[config.mk]
export PLATFORM = asap7
export DESIGN_NAME = gpio_port_ctrl_flat
export DESIGN_NICKNAME = d
export VERILOG_FILES = /design/src/rtl/gpio_pkg.sv /design/src/rtl/gpio_port_ctrl_if.sv /design/src/rtl/gpio_sync_edge.sv /design/src/rtl/gpio_port_ctrl.sv /design/src/flat_wrapper.sv
export SDC_FILE = /design/constraint.sdc
export NUM_CORES = 1
export LEC_CHECK = 0
export BUFFER_PORTS_ARGS = -buffer_cell BUFx2_ASAP7_75t_R
export CELL_PAD_IN_SITES_DETAIL_PLACEMENT = 2
export CELL_PAD_IN_SITES_GLOBAL_PLACEMENT = 2
export CORE_ASPECT_RATIO = 1.5
export CORE_MARGIN = 1.5
export CORE_UTILIZATION = 40
export CORNER = TC
export CTS_CLUSTER_SIZE = 24
export DETAILED_ROUTE_END_ITERATION = 12
export GPL_ROUTABILITY_DRIVEN = 0
export MAX_ROUTING_LAYER = M5
export PLACE_DENSITY_LB_ADDON = 0.15
export SLEW_MARGIN = 10
export SYNTH_ARGS = -nofsm -noshare
export SYNTH_HDL_FRONTEND = slang
export SYNTH_SLANG_ARGS = --single-unit
[constraint.sdc]
# times in ps, capacitances in fF
create_clock -name MCLK -period 680 [get_ports MCLK]
set_clock_uncertainty 5 [all_clocks]
set_input_delay 34 -clock MCLK [delete_from_list [all_inputs] [get_ports MCLK]]
set_output_delay 34 -clock MCLK [all_outputs]
set_load 1 [all_outputs]
[src/rtl/gpio_pkg.sv]
// Shared constants for the 8-bit digital I/O port controller: register
// offsets within the 32-byte port window, interrupt vector codes and
// small helpers for the priority logic.
package gpio_pkg;

    localparam int PIN_COUNT = 8;

    // Register offsets (MAB[4:0] with bit 0 forced to 0)
    localparam logic [4:0] OFS_IN   = 5'h00;
    localparam logic [4:0] OFS_OUT  = 5'h02;
    localparam logic [4:0] OFS_DIR  = 5'h04;
    localparam logic [4:0] OFS_REN  = 5'h06;
    localparam logic [4:0] OFS_SEL0 = 5'h0A;
    localparam logic [4:0] OFS_SEL1 = 5'h0C;
    localparam logic [4:0] OFS_IV   = 5'h0E;
    localparam logic [4:0] OFS_SELC = 5'h16;
    localparam logic [4:0] OFS_IES  = 5'h18;
    localparam logic [4:0] OFS_IE   = 5'h1A;
    localparam logic [4:0] OFS_IFG  = 5'h1C;

    // Interrupt vector codes, pin 0 has the highest priority
    localparam logic [7:0] IV_NONE = 8'h00;
    localparam logic [7:0] IV_P0   = 8'h02;
    localparam logic [7:0] IV_P1   = 8'h04;
    localparam logic [7:0] IV_P2   = 8'h06;
    localparam logic [7:0] IV_P3   = 8'h08;
    localparam logic [7:0] IV_P4   = 8'h0A;
    localparam logic [7:0] IV_P5   = 8'h0C;
    localparam logic [7:0] IV_P6   = 8'h0E;
    localparam logic [7:0] IV_P7   = 8'h10;

    localparam logic [7:0] IV_CODE [PIN_COUNT] =
        '{IV_P0, IV_P1, IV_P2, IV_P3, IV_P4, IV_P5, IV_P6, IV_P7};

    // Vector code of the lowest pending pin, IV_NONE when nothing pends
    function automatic logic [7:0] iv_encode(input logic [7:0] pend);
        iv_encode = IV_NONE;
        for (int n = PIN_COUNT - 1; n >= 0; n--) begin
            if (pend[n]) iv_encode = IV_CODE[n];
        end
    endfunction

    // One-hot mask of the lowest set bit (zero when no bit is set)
    function automatic logic [7:0] lowest_bit(input logic [7:0] v);
        lowest_bit = v & (~v + 8'd1);
    endfunction

endpackage

[src/rtl/gpio_port_ctrl_if.sv]
// Peripheral bus seen by one I/O port. The master drives address, write
// data and the one-cycle MW/MR strobes; the port returns combinational
// read data on MDB_out.
interface gpio_port_ctrl_if;

    logic [15:0] MAB;
    logic [15:0] MDB_in;
    logic [15:0] MDB_out;
    logic        MW;
    logic        MR;

    modport master (output MAB, output MDB_in, output MW, output MR, input MDB_out);
    modport slave  (input MAB, input MDB_in, input MW, input MR, output MDB_out);

endinterface

[src/rtl/gpio_sync_edge.sv]
// One pin input path: multi-flop synchroniser, a previous-value flop and
// the edge event selected by the pin's edge-select bit. Events are gated
// by arm so pads that are already high at reset release do not flag.
module gpio_sync_edge
    import gpio_pkg::*;
#(
    parameter int SYNC_STAGES = 2
) (
    input  logic clk,
    input  logic rst,
    input  logic pad,
    input  logic ies,
    input  logic arm,
    output logic sync_q,
    output logic ev
);

    logic [SYNC_STAGES-1:0] chain;
    logic                   prev;
    logic                   rise;
    logic                   fall;

    // Shift the raw pad through the synchroniser and remember the last synced value
    always_ff @(posedge clk or posedge rst) begin
        if (rst) begin
            chain <= '0;
            prev  <= 1'b0;
        end else begin
            chain <= {chain[SYNC_STAGES-2:0], pad};
            prev  <= chain[SYNC_STAGES-1];
        end
    end

    assign sync_q = chain[SYNC_STAGES-1];
    assign rise   = sync_q & ~prev;
    assign fall   = ~sync_q & prev;
    assign ev     = arm & (ies ? fall : rise);

endmodule

[src/rtl/gpio_port_ctrl.sv]
// Register file and interrupt controller for one 8-bit I/O port. Holds the
// OUT/DIR/REN/SEL0/SEL1/IES/IE/IFG registers, drives the pin-mux controls,
// turns synchronised pad edges into IFG bits and produces IRQ and the
// IV priority vector with read-to-clear.
module gpio_port_ctrl
    import gpio_pkg::*;
#(
    parameter int          PORT_WIDTH  = PIN_COUNT,
    parameter logic [15:0] BASE_ADDR   = 16'h0200,
    parameter int          SYNC_STAGES = 2
) (
    input  logic                MCLK,
    input  logic                reset,
    gpio_port_ctrl_if.slave     bus,
    input  logic [7:0]          PxIN_pad,
    output logic [7:0]          PxOUT,
    output logic [7:0]          PxDIR,
    output logic [7:0]          PxREN,
    output logic [15:0]         PxSEL,
    output logic                IRQ
);

    // Bus handshake: no ready/valid back-pressure. A cycle with MW=1 and a
    // selected address commits the write on that MCLK edge; a cycle with MR=1
    // returns data combinationally in the same cycle and, for IV, performs the
    // clear on that edge. MW and MR may both be high in one cycle.

    localparam int          CW       = $clog2(SYNC_STAGES + 2);
    localparam logic [CW-1:0] ARM_LOAD = CW'(SYNC_STAGES + 1);

    logic [7:0]    sel0, sel1, ies, ie, ifg, ifg_nxt;
    logic [7:0]    sync_in, ev;
    logic [7:0]    pend, iv, clr_mask, wdata, rdata;
    logic [CW-1:0] arm_cnt;
    logic          arm;
    logic          selected, wr, rd;
    logic [4:0]    ofs;
    logic          unused_bits;

    assign selected    = (bus.MAB[15:5] == BASE_ADDR[15:5]);
    assign ofs         = {bus.MAB[4:1], 1'b0};
    assign wr          = selected & bus.MW;
    assign rd          = selected & bus.MR;
    assign wdata       = bus.MDB_in[7:0];
    assign unused_bits = ^{bus.MDB_in[15:8], bus.MAB[0]};

    assign pend     = ifg & ie;
    assign iv       = iv_encode(pend);
    assign IRQ      = |pend;
    assign clr_mask = (rd && (ofs == OFS_IV)) ? lowest_bit(pend) : 8'h00;
    assign arm      = (arm_cnt == '0);

    // Count down after reset so the synchroniser fills before edges are trusted
    always_ff @(posedge MCLK or posedge reset) begin
        if (reset)               arm_cnt <= ARM_LOAD;
        else if (arm_cnt != '0)  arm_cnt <= arm_cnt - 1'b1;
    end

    // Per-pin input path and pin-mux function select interleave
    for (genvar n = 0; n < PORT_WIDTH; n++) begin : g_pin
        gpio_sync_edge #(.SYNC_STAGES(SYNC_STAGES)) u_pin (
            .clk    (MCLK),
            .rst    (reset),
            .pad    (PxIN_pad[n]),
            .ies    (ies[n]),
            .arm    (arm),
            .sync_q (sync_in[n]),
            .ev     (ev[n])
        );
        assign PxSEL[2*n+1:2*n] = {sel1[n], sel0[n]};
    end

    // IFG next value: software write, then IV-read clear, then edge set wins
    always_comb begin
        ifg_nxt = ifg;
        if (wr && (ofs == OFS_IFG)) ifg_nxt = wdata;
        ifg_nxt = (ifg_nxt & ~clr_mask) | ev;
    end

    // Register file writes
    always_ff @(posedge MCLK or posedge reset) begin
        if (reset) begin
            PxOUT <= 8'h00;
            PxDIR <= 8'h00;
            PxREN <= 8'h00;
            sel0  <= 8'h00;
            sel1  <= 8'h00;
            ies   <= 8'h00;
            ie    <= 8'h00;
            ifg   <= 8'h00;
        end else begin
            ifg <= ifg_nxt;
            if (wr) begin
                case (ofs)
                    OFS_OUT:  PxOUT <= wdata;
                    OFS_DIR:  PxDIR <= wdata;
                    OFS_REN:  PxREN <= wdata;
                    OFS_SEL0: sel0  <= wdata;
                    OFS_SEL1: sel1  <= wdata;
                    OFS_SELC: begin
                        sel0 <= sel0 ^ wdata;
                        sel1 <= sel1 ^ wdata;
                    end
                    OFS_IES:  ies   <= wdata;
                    OFS_IE:   ie    <= wdata;
                    default:  ;
                endcase
            end
        end
    end

    // Read data mux, zero when the port is not being read
    always_comb begin
        rdata = 8'h00;
        case (ofs)
            OFS_IN:   rdata = sync_in;
            OFS_OUT:  rdata = PxOUT;
            OFS_DIR:  rdata = PxDIR;
            OFS_REN:  rdata = PxREN;
            OFS_SEL0: rdata = sel0;
            OFS_SEL1: rdata = sel1;
            OFS_IV:   rdata = iv;
            OFS_IES:  rdata = ies;
            OFS_IE:   rdata = ie;
            OFS_IFG:  rdata = ifg;
            default:  rdata = 8'h00;
        endcase
        bus.MDB_out = rd ? {8'h00, rdata} : 16'h0000;
    end

endmodule

[src/flat_wrapper.sv]
// flat-port wrapper written by rule: the top's interface ports become plain ports
module gpio_port_ctrl_flat import gpio_pkg::*;
#(
    parameter int          PORT_WIDTH  = PIN_COUNT,
    parameter logic [15:0] BASE_ADDR   = 16'h0200,
    parameter int          SYNC_STAGES = 2
)
  (MCLK, reset, PxIN_pad, PxOUT, PxDIR, PxREN, PxSEL, IRQ, bus_MAB, bus_MDB_in, bus_MW, bus_MR, bus_MDB_out);
  gpio_port_ctrl_if bus_i ();
  input  logic MCLK;
  input  logic reset;
  input  logic [7:0] PxIN_pad;
  output logic [7:0] PxOUT;
  output logic [7:0] PxDIR;
  output logic [7:0] PxREN;
  output logic [15:0] PxSEL;
  output logic IRQ;
  input wire logic [$bits(bus_i.MAB)-1:0] bus_MAB;
  input wire logic [$bits(bus_i.MDB_in)-1:0] bus_MDB_in;
  input wire logic [$bits(bus_i.MW)-1:0] bus_MW;
  input wire logic [$bits(bus_i.MR)-1:0] bus_MR;
  output wire logic [$bits(bus_i.MDB_out)-1:0] bus_MDB_out;
  assign bus_i.MAB = bus_MAB;
  assign bus_i.MDB_in = bus_MDB_in;
  assign bus_i.MW = bus_MW;
  assign bus_i.MR = bus_MR;
  assign bus_MDB_out = bus_i.MDB_out;
  gpio_port_ctrl #(.PORT_WIDTH(PORT_WIDTH), .BASE_ADDR(BASE_ADDR), .SYNC_STAGES(SYNC_STAGES)) u_core (.MCLK(MCLK), .reset(reset), .bus(bus_i), .PxIN_pad(PxIN_pad), .PxOUT(PxOUT), .PxDIR(PxDIR), .PxREN(PxREN), .PxSEL(PxSEL), .IRQ(IRQ));
endmodule
* Yosys cells after proc, flatten, opt, wreduce, memory -nomap -nowiden
Cells that the tools add are included. Widths: inputs -> output; s select.
Storage, ports and cells: register bits after elaboration 90, input port bits 44, output and inout port bits 57
Operators by class: equal/unequal tests 11, add/subtract/negate cells 2, muxes and demuxes 22, bitwise logic cells 50, reductions and logical operators 15
Operators with widths (count):
- $pmux 8 s10 | 1
- $mux 5 | 8
- $pmux 8 s2 | 2
- $and 1x1->1 | 26
- $and 8x8->8 | 3
- $mux 8 | 3
- $eq 4x4->1 const B | 4
- $not 1->1 | 16
- $not 8->8 | 2
- $xor 8x8->8 | 2
- $reduce_and 2->1 | 7
- $eq 4x3->1 const B | 3
- $eq 11x5->1 const B | 1
- $add 8x1->8 const B | 1
- $eq 4x2->1 const B | 2
- $mux 1 | 8
- $or 8x8->8 | 1
- $reduce_or 8->1 | 1
- $reduce_bool 2->1 | 3
- $logic_not 5->1 | 1
- $eq 4x1->1 const B | 1
- $logic_and 1x1->1 | 2
- $logic_not 2->1 | 1
- $sub 2x1->2 const B | 1

* Logic depth before layout (Yosys ltp)
Gate-level depths: netlist of run 1.
depth after elaboration 11, mapped depth 8

* Modules after synthesis
Synthesis of run 1 repeated with hierarchy kept, for this count alone.
Second synthesis, totals: cells, all modules 564, area total of the unflattened synthesis 75.860 um^2
Modules (own cells, without submodules):
- gpio_port_ctrl | sequential area each 25.019 um^2, times used 1, area each 62.096 um^2, cells an instance 468
- gpio_sync_edge | sequential area each 1.137 um^2, times used 8, area each 1.720 um^2, cells an instance 12

* Worst setup path after synthesis of run 1
Ideal clock, no wire load.
path type input to output, start point input bus_MAB[12], end point output bus_MDB_out[1], slack 378.0 ps, arrival 263.0 ps, buffers on the path 2, cell stages on the path 7, cell sequence OR4x1 -> OR5x1 -> BUFx6f -> OR2x2 -> OR3x1 -> BUFx2 -> AOI21x1
On the way: longest elaborated chain between the ends 3
RTL lines:
- start: declaration | RTL line flat_wrapper.sv:18 | input wire logic [$bits(bus_i.MAB)-1:0] bus_MAB;
- $eq 11x5->1 | RTL line gpio_port_ctrl.sv:40 | assign selected = (bus.MAB[15:5] == BASE_ADDR[15:5]);
- $and 1x1->1 | RTL line gpio_port_ctrl.sv:43 | assign rd = selected & bus.MR;
- $mux 8 | RTL line gpio_port_ctrl.sv:128 | bus.MDB_out = rd ? {8'h00, rdata} : 16'h0000;
- end: declaration | RTL line flat_wrapper.sv:22 | output wire logic [$bits(bus_i.MDB_out)-1:0] bus_MDB_out;
Every way passes these cells.

* Worst setup path in the final report of run 1
start point input bus_MAB[12], end point output bus_MDB_out[4]
Same word-level chain as after synthesis.

==> results of run 1 <==
synth_stat cells:
| cell | instances | share of area, % |
|---|---|---|
| OA21x2 | 42 | 5.8 |
| OR2x2 | 12 | 1.4 |
| BUFx2 | 30 | 3.0 |
| TIELOx1 | 1 | 0.059 |
| NOR2x1 | 15 | 1.8 |
| BUFx3 | 8 | 0.95 |
| AND3x1 | 11 | 1.3 |
| OR4x1 | 14 | 1.9 |
| AO22x2 | 1 | 0.20 |
| INVx1 | 69 | 4.1 |
| OAI22x1 | 2 | 0.40 |
| NOR3x1 | 1 | 0.22 |
| AO211x2 | 1 | 0.32 |
| AO221x2 | 1 | 0.22 |
| DFFASRHQNx1 | 90 | 46 |
| AO22x1 | 6 | 1.1 |
| OR3x1 | 32 | 3.8 |
| TIEHIx1 | 1 | 0.059 |
| AND4x1 | 6 | 0.83 |
| BUFx4f | 1 | 0.16 |
| OAI21x1 | 13 | 2.1 |
| AO32x1 | 8 | 1.3 |
| OA222x2 | 7 | 1.7 |
| OA211x2 | 8 | 1.3 |
| OR5x1 | 2 | 0.32 |
| OA22x2 | 23 | 4.5 |
| AOI211x1 | 1 | 0.24 |
| AND2x2 | 12 | 1.4 |
| AOI21x1 | 7 | 1.1 |
| BUFx6f | 3 | 0.59 |
| NAND2x1 | 72 | 8.5 |
| AO21x1 | 26 | 3.1 |
logic make-up after synthesis:
logic type,share of synthesized area (%)
AOI/OAI and AO/OA,23.2
other,0.119
buffers and inverters,8.76
DFF,46.3
and+or+nand+nor,21.6
layout make-up:
class                           instances  area (um2)
Clock buffer                           13        1.71
Clock inverter                          2       0.190
Fill cell                            1263        93.4
Inverter                               69        3.05
Multi-Input combinational cell        323        33.0
Sequential cell                        90        34.1
Tap cell                              122        3.56
Tie cell                               98        4.29
Timing Repair Buffer                  120        9.03
how the worst min path moves through the flow:
| stage | start | endpoint | slack, ps | depth (start not counted) |
|---|---|---|---|---|
| after floorplan | PxIN_pad[0] | u_core.g_pin[0].u_pin.chain[0] | 19 | 0 |
| after global placement | PxIN_pad[2] | u_core.g_pin[2].u_pin.chain[0] | 34 | 1 |
| after detailed placement | PxIN_pad[6] | u_core.g_pin[6].u_pin.chain[0] | 34 | 1 |
| after CTS | bus_MDB_in[5] | u_core.ies[5] | 0.4 | 2 |
| after global routing | PxIN_pad[7] | u_core.g_pin[7].u_pin.chain[0] | 7 | 4 |
| final | PxIN_pad[7] | u_core.g_pin[7].u_pin.chain[0] | 9 | 4 |
flip-flops by register name (all words and copies together) (netlist names):
| name | flops |
|---|---|
| u_core.PxREN | 8 |
| u_core.PxDIR | 8 |
| u_core.g_pin.u_pin.prev | 8 |
| u_core.ies | 8 |
| u_core.ifg | 8 |
| u_core.arm_cnt | 2 |
| u_core.PxOUT | 8 |
| u_core.g_pin.u_pin.chain | 16 |
| u_core.ie | 8 |
| u_core.sel0 | 8 |
| u_core.sel1 | 8 |
critical path, stage by stage:
cell     delay [ps]
BUFx2            15
OR4x1            36
OR5x1            86
OR2x2            44
OR3x1            67
AOI21x1          29
BUFx2            26
power by group through the flow:
stage                     Combinational [W]  Clock, W  Sequential, W
after global placement            0.0000278         0       0.000132
after CTS                         0.0000311  0.000104       0.000128
after detailed placement          0.0000283         0       0.000132
after floorplan                   0.0000230         0       0.000133
final                             0.0000326  0.000103       0.000128
after global routing              0.0000343  0.000108       0.000128
through the flow:
stage | hold slack, ps | utilization [%] | instances
after floorplan | 18.6 | - | 622
after global placement | 34.4 | 46.2 | 787
after detailed placement | 34.5 | 46.2 | 787
after CTS | 0.386 | 48.4 | 831
after global routing | 6.61 | 48.8 | 837
final | 9.11 | 48.8 | 837
metal layers:
| layer | vias up | share of wire (%) | GRT usage [%] |
|---|---|---|---|
| M7 | - | 0 | - |
| M2 | 3213 | 33 | 17.4 |
| M3 | 261 | 57 | 21.8 |
| M6 | 0 | 0 | - |
| M1 | 2056 | - | - |
| M5 | 0 | 3.5 | 2.56 |
| M4 | 61 | 6.1 | 1.90 |
layout by cell type, fill, tap and decap left out:
master / n
OAI22x1: 2
BUFx16f: 1
AND4x1: 6
OA21x2: 42
OA211x2: 8
DFFASRHQNx1: 90
OA222x2: 7
BUFx10: 3
OR3x1: 32
INVx3: 2
INVx6: 1
AO32x1: 8
AND3x1: 11
AO22x2: 1
OR4x1: 14
OR2x2: 12
OAI21x1: 13
TIELOx1: 8
INVx1: 68
NAND2x1: 72
BUFx8: 1
AOI211x1: 1
AO221x2: 1
NOR2x1: 15
AO211x2: 1
AO21x1: 26
OA22x2: 23
OR5x1: 2
NOR3x1: 1
TIEHIx1: 90
BUFx2: 117
AO22x1: 6
AND2x2: 12
AOI21x1: 7
BUFx4: 9
BUFx3: 2
==> results.txt, run 1 <==
status = finished, final reports clean
RSZ-0062 raised after global routing = no
Peak VDD IR = 1.40 mV
post-CTS setup buffer count = 0
CP endpoint kind = output port
PnR Total Power = 0.000264 W
vias per inst = 6.68
site row count = 61
critical path arrival = 343 ps
CTS tree = built
post-place setup slack = 281 ps
worst setup path start = bus_MAB[12]
FF-to-FF End = u_core.ifg[5]
CTS Hold Buffers Added = 29
power share of the clock group = 39.1%
DR WL M3 = 1.19 mm
Inserted Clock Buffers = 9
final net count = 755
Initial Util = 40.4%
drt drc = 0
H-tree depth = 3
MaxCap Viol Count = 0
ant diodes = 0
detailed-routing wirelength on M2 = 691 um
Internal = 0.000188 W
Pleak = 71.7 nW
worst r2r path cells = 5
crit path kind = in -> out
post-route cell area = 89.0 um2
clk root buf = BUFx4
Slew Viols, Final = 0
Cell Area, Synth = 73.7 um2
GRT Overall Usage = 11.9%
WP data required = 641 ps
Iter 0 DRT Violations = 124
vias in the first global route = 5638
GR Overflow Total = 0
synthesized area per cell = 0.140 um2
final worst path period share = 56.2%
CP Capture Point = bus_MDB_out[4]
Max clock buf depth = 2
die height = 19.6 um
NetSw = 0.0000753 W
Placeable Area = 182 um2
first-pass GRT wire length = 3.12 mm
Avg WL per Cell = 2.49 um
# port buffers = 83
ratio of cells with drive above 1 in the final layout = 34.0%
die area = 276 um2
via count = 5591
Logic pwr share = 12.3%
reg2reg setup slack = 390 ps
Routed Antenna Nets = 0
clk slew on worst S/H paths = 30 ps
routed wire length = 2.09 mm
pwr dens = 2960 nW/um2
slew at the pin closest to its max-slew limit = 248 ps
M4 routed WL = 128 um
Synth cell types = 32
reg2reg start = u_core.ifg[1]
area grow syn2layout = 20.7%
die width = 14.1 um
Detailed Place HPWL = 1.54 mm
Reg power frac = 48.6%
Pre-Repair DR Iteration Count = 4
switch share = 28.6%
clock sink count = 90
fmax = 2620 MHz
CP Launch Type = primary input
final setup TNS = 0 ps
pin count of the biggest net entering global routing = 62
Final setup viols = 0
sequential area share after synthesis = 46.3%
final hold vios = 0
Yosys reg bits = 90
Mapped Cells = 526
final worst slack = 298 ps
Area after DPL = 84.3 um2
Hold/Removal Path Class = in -> reg
Synth Warn # = 1
post_cts resized = 0
worst-skew pair later-pin latency = 67 ps
Top Ports = 101
min cycle time layout = 382 ps
CP max FO = 13
max_slew headroom = 22.4%
No activity file was read; power rests on OpenSTA's default activity.
==> inputs of run 2 (changes only) <==
- ABC_AREA: unset -> 1
- CORE_UTILIZATION: 40 -> 34
- clock period: 680 -> 310 ps (I/O delays scaled with it)
==> run 2 against run 1 <==
Compared with the run above:
- the run now ends with negative setup slack unresolved
- power up 110%
- critical path depth up 1
- wire length up 23%
- global-route usage down 0.24 points
- worst hold slack worse by 3.0 ps
- sequential share of layout area down 5.7 points
- core utilization down 5.6 points
- synthesized cell count up 24%
- sequential power up 75%
- register-to-register slack worse by 360 ps
- critical path type is now reg -> out
- largest cell class is now multi-input gates
- largest power group is now the clock network
- highest routed layer unchanged
==> results.txt, run 2 <==
pin count of the biggest net entering global routing = 42 (was 62)
post-place setup slack = 27.7 ps (was 281 ps)
max_slew headroom = 57.5% (was 22.4%)
Avg WL per Cell = 2.49 um (about the same)
simple logic cell fraction of the synthesized area = 31.9% (was 21.6%)
clk slew on worst S/H paths = 29 ps (was 30 ps)
worst-skew pair later-pin latency = 68 ps (was 67 ps)
site row count = 70 (was 61)
synthesized area per cell = 0.129 um2 (was 0.140 um2)
Mapped Cells = 651 (was 526)
Main synth FF type = DFFASRHQNx1 (unchanged)
Initial Util = 34.8% (was 40.4%)
Slew Viols, Final = 0 (unchanged)
Inserted Clock Buffers = 9 (unchanged)
Yosys reg bits = 90 (unchanged)
Final setup viols = 2 (was 0)
xor/xnor share of the synthesized area = 3.05% (was 0%)
# port buffers = 83 (unchanged)
Routed Antenna Nets = 0 (unchanged)
count leader, synth = INVx1 (was DFFASRHQNx1)
Synth area leaders = DFFASRHQNx1 (41%), NOR2x1 (7.1%), AO21x1 (6.7%) (was DFFASRHQNx1 (46%), NAND2x1 (8.5%), OA21x2 (5.8%))
pwr dens = 5200 nW/um2 (was 2960 nW/um2)
Reg with most FFs = u_core.g_pin.u_pin.chain (unchanged)
Largest register FFs = 16 (unchanged)
WP data required = 290 ps (was 641 ps)
M4 routed WL = 126 um (was 128 um)
final hold vios = 0 (unchanged)
list of most frequent post-synthesis cells = INVx1 (102), DFFASRHQNx1 (90), NOR2x1 (68), AO21x1 (64), NAND2x1 (56) (was DFFASRHQNx1 (90), NAND2x1 (72), INVx1 (69), OA21x2 (42), OR3x1 (32))
Placeable Area = 242 um2 (was 182 um2)
final setup TNS = -27.0 ps (was 0 ps)
area grow syn2layout = 24.4% (was 20.7%)
detailed-routing wirelength on M2 = 919 um (was 691 um)
Async SR Flop Fraction = 100% (unchanged)
WHS = 6.14 ps (was 9.11 ps)
sequential area share after synthesis = 40.6% (was 46.3%)
die height = 22.3 um (was 19.6 um)
final worst slack = -17.0 ps (was 298 ps)
failing checks = negative setup slack
slew at the pin closest to its max-slew limit = 136 ps (was 248 ps)
most common cell after layout, fill and taps aside = BUFx2 (unchanged)
fmax = 3060 MHz
Synth cell types = 30 (was 32)
die area = 353 um2 (was 276 um2)
GR Overflow Total = 0 (unchanged)
post-route cell area = 105 um2 (was 89.0 um2)
routed wire length = 2.58 mm (was 2.09 mm)
post-synthesis adder-cell area fraction = 0% (unchanged)
Pleak = 83.4 nW (was 71.7 nW)
final net count = 934 (was 755)
Cell Area, Synth = 84.1 um2 (was 73.7 um2)
MaxCap Viol Count = 0 (unchanged)
DR WL M3 = 1.47 mm (was 1.19 mm)
Peak VDD IR = 1.91 mV (was 1.40 mV)
min cycle time layout = 327 ps
vias per inst = 6.27 (was 6.68)
commonest cells after routing, fill and taps aside = BUFx2 (130), INVx1 (100), DFFASRHQNx1 (90), TIEHIx1 (90), NOR2x1 (67) (was BUFx2 (117), DFFASRHQNx1 (90), TIEHIx1 (90), NAND2x1 (72), INVx1 (68))
final worst path period share = 105%
Yosys top cell area share = 40.6% (was 46.3%)
Synth Warn # = 1 (unchanged)
Top Layer Used = M5 (unchanged)
Detailed Place HPWL = 1.95 mm (was 1.54 mm)
clk root buf = BUFx4 (unchanged)
via count = 6492 (was 5591)
complex-gate fraction of the synthesized area = 15.5% (was 23.2%)
crit path kind = reg -> out (was in -> out)
status = finished, violations left (was finished, final reports clean)
dominant combinational cell family by area after synthesis = simple AND/OR/NAND/NOR gates (was compound AO/OA/AOI/OAI gates)
Pre-Repair DR Iteration Count = 2 (was 4)
ratio of cells with drive above 1 in the final layout = 32.3% (was 34.0%)
vias in the first global route = 6594 (was 5638)
Iter 0 DRT Violations = 129 (was 124)
die width = 15.8 um (was 14.1 um)
area leader, netlist = DFFASRHQNx1 (unchanged)
RSZ-0062 raised after global routing = yes (was no)
Area after DPL = 97.3 um2 (was 84.3 um2)
critical path arrival = 306 ps (was 343 ps)
Layout Cells excl Fill = 1035 (was 837)
CP Launch Type = register (was primary input)
Top Ports = 101 (unchanged)
first-pass GRT wire length = 3.82 mm (was 3.12 mm)
ant diodes = 0 (unchanged)
H-tree depth = 3 (unchanged)
CP max FO = 4 (was 13)
drt drc = 0 (unchanged)
Hold/Removal Path Class = in -> reg (unchanged)
post-placement cell count = 953 (was 787)
CP endpoint kind = output port (unchanged)
CTS tree = built (unchanged)
Max clock buf depth = 2 (unchanged)
GRT Overall Usage = 11.6% (was 11.9%)
clock sink count = 90 (unchanged)
run 2: cells by family (layout without fill, tap and decap cells):
group,after synthesis,count (layout)
DFF,90,90
xor gates and xnor gates,16,16
and+or+nand+nor,278,278
AOI/OAI and AO/OA,126,126
buffers and inverters,139,287
other,2,98
run 2: routing by layer:
layer  vias up  global-route usage [%]
M1        2428                       -
M2        3744                    17.8
M3         265                    20.8
M4          55                    2.07
M5           0                    2.11
M6           0                       -
M7           -                       -
run 2: timing repair:
item                       in CTS  in global routing
setup buffers                  11                  5
hold endpoints to repair       94                  0
hold buffers                   50                  0
setup endpoints to repair       4                  4
resized for setup               5                  1
pin swaps                      10                  4
run 2: final cells by class:
| class | instances | area [um2] |
|---|---|---|
| Fill cell | 1684 | 137 |
| Multi-Input combinational cell | 420 | 42.5 |
| Sequential cell | 90 | 34.1 |
| Timing Repair Buffer | 162 | 12.5 |
| Inverter | 109 | 4.97 |
| Tie cell | 98 | 4.29 |
| Tap cell | 140 | 4.08 |
| Clock buffer | 13 | 1.57 |
| Clock inverter | 3 | 0.539 |
run 2: path summary, 6_finish.rpt:
check                           slack (ps)  cells past startpoint                           start                              to
worst max-delay path                   -17                      8                   u_core.ifg[1]                  bus_MDB_out[3]
worst min-delay path                     6                      4                   bus_MDB_in[1]                    u_core.ie[1]
worst max register to register          32                      9                   u_core.ifg[1]                   u_core.ifg[7]
worst min register to register          41                      1  u_core.g_pin[0].u_pin.chain[0]  u_core.g_pin[0].u_pin.chain[1]
max in group asynchronous              169                      6                           reset                 u_core.PxREN[6]
min in group asynchronous               18                      5                           reset  u_core.g_pin[7].u_pin.chain[0]
run 2: worst max-delay path: stages, from the launching register on:
cell         delay, ps
DFFASRHQNx1         71
NOR2x1              28
NOR2x1              27
NAND2x1             23
NOR2x1              18
OA21x2              24
NOR2x1              12
AOI21x1             11
BUFx3               23
run 2: through the flow:
stage                     power [W]  utilization (%)
after floorplan            0.000293                -
after global placement     0.000310             40.2
after detailed placement   0.000312             40.2
after CTS                  0.000548             43.1
after global routing       0.000565             43.2
final                      0.000544             43.2
run 2: where the power goes:
part           total [W]  switching (W)  internal, W  leakage (nW)
Combinational  0.0000917      0.0000582    0.0000335          66.8
Clock           0.000229       0.000129     0.000100          2.42
Sequential      0.000224     0.00000259     0.000221          14.2
==> inputs of run 3 (changes only) <==
- ABC_AREA: 1 -> 0
==> run 3 against run 2 <==
Compared with the run above:
- wire length fell by 9.5%
- largest power group is now registers
- core utilization rose by 1.2 points
- the run ends with negative hold slack, negative setup slack unresolved
- worst hold slack worse by 7.5 ps
- highest routed layer unchanged
==> results.txt, run 3 (synthesized netlist as in run 1, its figures left out) <==
status = finished, violations left (unchanged)
failing checks = negative hold slack, negative setup slack (was negative setup slack)
ratio of cells with drive above 1 in the final layout = 39.8% (was 32.3%)
GR Overflow Total = 0 (unchanged)
MaxCap Viol Count = 0 (unchanged)
Detailed Place HPWL = 1.65 mm (was 1.95 mm)
final worst slack = -0.602 ps (was -17.0 ps)
Routed Antenna Nets = 0 (unchanged)
Peak VDD IR = 2.12 mV (was 1.91 mV)
Placeable Area = 214 um2 (was 242 um2)
Iter 0 DRT Violations = 146 (was 129)
Largest register FFs = 16 (unchanged)
slew at the pin closest to its max-slew limit = 180 ps (was 136 ps)
Reg with most FFs = u_core.g_pin.u_pin.chain (unchanged)
commonest cells after routing, fill and taps aside = BUFx2 (139), DFFASRHQNx1 (90), TIEHIx1 (90), NAND2x1 (72), INVx1 (68) (was BUFx2 (130), INVx1 (100), DFFASRHQNx1 (90), TIEHIx1 (90), NOR2x1 (67))
Avg WL per Cell = 2.55 um (was 2.49 um)
clk root buf = BUFx4 (unchanged)
WP data required = 290 ps (about the same)
clk slew on worst S/H paths = 27 ps (was 29 ps)
max_slew headroom = 43.8% (was 57.5%)
CP Launch Type = register (unchanged)
vias in the first global route = 5969 (was 6594)
drt drc = 0 (unchanged)
fmax = 3220 MHz (was 3060 MHz)
Pleak = 82.7 nW (was 83.4 nW)
Max clock buf depth = 2 (unchanged)
worst-skew pair later-pin latency = 67 ps (was 68 ps)
routed wire length = 2.33 mm (was 2.58 mm)
Final setup viols = 2 (unchanged)
site row count = 66 (was 70)
critical path arrival = 290 ps (was 306 ps)
Pre-Repair DR Iteration Count = 3 (was 2)
Top Ports = 101 (unchanged)
post-placement cell count = 819 (was 953)
CP endpoint kind = output port (unchanged)
Post-Route Utilization = 44.4% (was 43.2%)
final net count = 821 (was 934)
Hold/Removal Path Class = in -> async (was in -> reg)
vias per inst = 6.61 (was 6.27)
H-tree depth = 3 (unchanged)
die area = 316 um2 (was 353 um2)
die height = 21.0 um (was 22.3 um)
GRT Overall Usage = 11.7% (was 11.6%)
RSZ-0062 raised after global routing = yes (unchanged)
CP max FO = 4 (unchanged)
min cycle time layout = 311 ps (was 327 ps)
CTS tree = built (unchanged)
crit path kind = reg -> out (unchanged)
Slew Viols, Final = 0 (unchanged)
ant diodes = 0 (unchanged)
Inserted Clock Buffers = 9 (unchanged)
final hold vios = 5 (was 0)
Layout Cells excl Fill = 913 (was 1035)
clock sink count = 90 (unchanged)
# port buffers = 83 (unchanged)
pin count of the biggest net entering global routing = 75 (was 42)
worst r2r path cells = 6 (was 9)
most common cell after layout, fill and taps aside = BUFx2 (unchanged)
via count = 6036 (was 6492)
first-pass GRT wire length = 3.45 mm (was 3.82 mm)
die width = 15.0 um (was 15.8 um)
final worst path period share = 100% (was 105%)
Initial Util = 34.5% (was 34.8%)
pwr dens = 5980 nW/um2 (was 5200 nW/um2)
Fillers = 1451 (was 1684)
WHS = -1.33 ps (was 6.14 ps)
area grow syn2layout = 28.7% (was 24.4%)
==> run 3: layout make-up <==
type	instances	area (um2)	area share (%)
inverter	69	3.05	3.21
sequential	90	34.1	36.0
tap	132	3.85	4.06
multi-input combinational	323	33.2	35.0
timing repair buffer	186	14.7	15.5
clock buffer	12	1.40	1.48
clock inverter	3	0.262	0.277
tie	98	4.29	4.52
==> run 3: critical path, stage by stage, from the launching register on <==
cell and delay [ps]:
DFFASRHQNx1 76, OAI22x1 19, OR5x1 52, AO21x1 25, AND2x2 20, AOI21x1 11
BUFx3 19
==> run 3: per-stage QoR <==
step	setup TNS [ps]	setup WS [ps]	hold slack (ps)	total power, W	cell area [um2]
final	-0.953	-0.602	-1.33	0.000567	94.8
after global routing	-43.4	-14.8	0.499	0.000584	94.8
after CTS	-9.88	-6.22	0.180	0.000570	94.1
after detailed placement	0	15.7	16.0	0.000354	86.8
after global placement	0	21.1	15.9	0.000353	86.8
after floorplan	0	31.7	0.124	0.000340	77.9
==> run 3: path summary, 6_finish.rpt <==
check                                               startpoint                             end  slack, ps
worst min-delay path                                     reset  u_core.g_pin[7].u_pin.chain[1]         -1
worst min register to register  u_core.g_pin[2].u_pin.chain[0]  u_core.g_pin[2].u_pin.chain[1]         38
worst max-delay path                             u_core.ifg[1]                  bus_MDB_out[3]       -0.6
min in group MCLK                                bus_MDB_in[3]                  u_core.sel0[3]          4
worst max register to register                   u_core.ifg[1]                   u_core.ifg[5]         18
max in group asynchronous                                reset                    u_core.ie[4]        234
==> run 3: timing repair <==
item                                    4_1_cts  5_1_grt
pin swaps                                     6        6
hold buffers                                 59        0
gates resized for setup                       4        4
gates cloned                                  0        0
setup buffers                                14        6
endpoints found under the hold margin        79        0
endpoints found under the setup margin        3        4
==> run 3: metal layers <==
layer | wire (um) | GRT usage [%] | vias to the layer above
M6 | 0 | - | 0
M5 | 85 | 2.56 | 0
M1 | - | - | 2188
M3 | 1340 | 21.9 | 271
M7 | 0 | - | -
M4 | 129 | 2.12 | 74
M2 | 781 | 16.4 | 3503
==> run 3: power by group <==
part | internal, W | leakage (nW) | switching (W)
sequential | 0.000278 | 17.4 | 0.00000320
clock | 0.0000875 | 2.06 | 0.000121
combinational | 0.0000317 | 63.3 | 0.0000462
total | 0.000397 | 82.7 | 0.000170
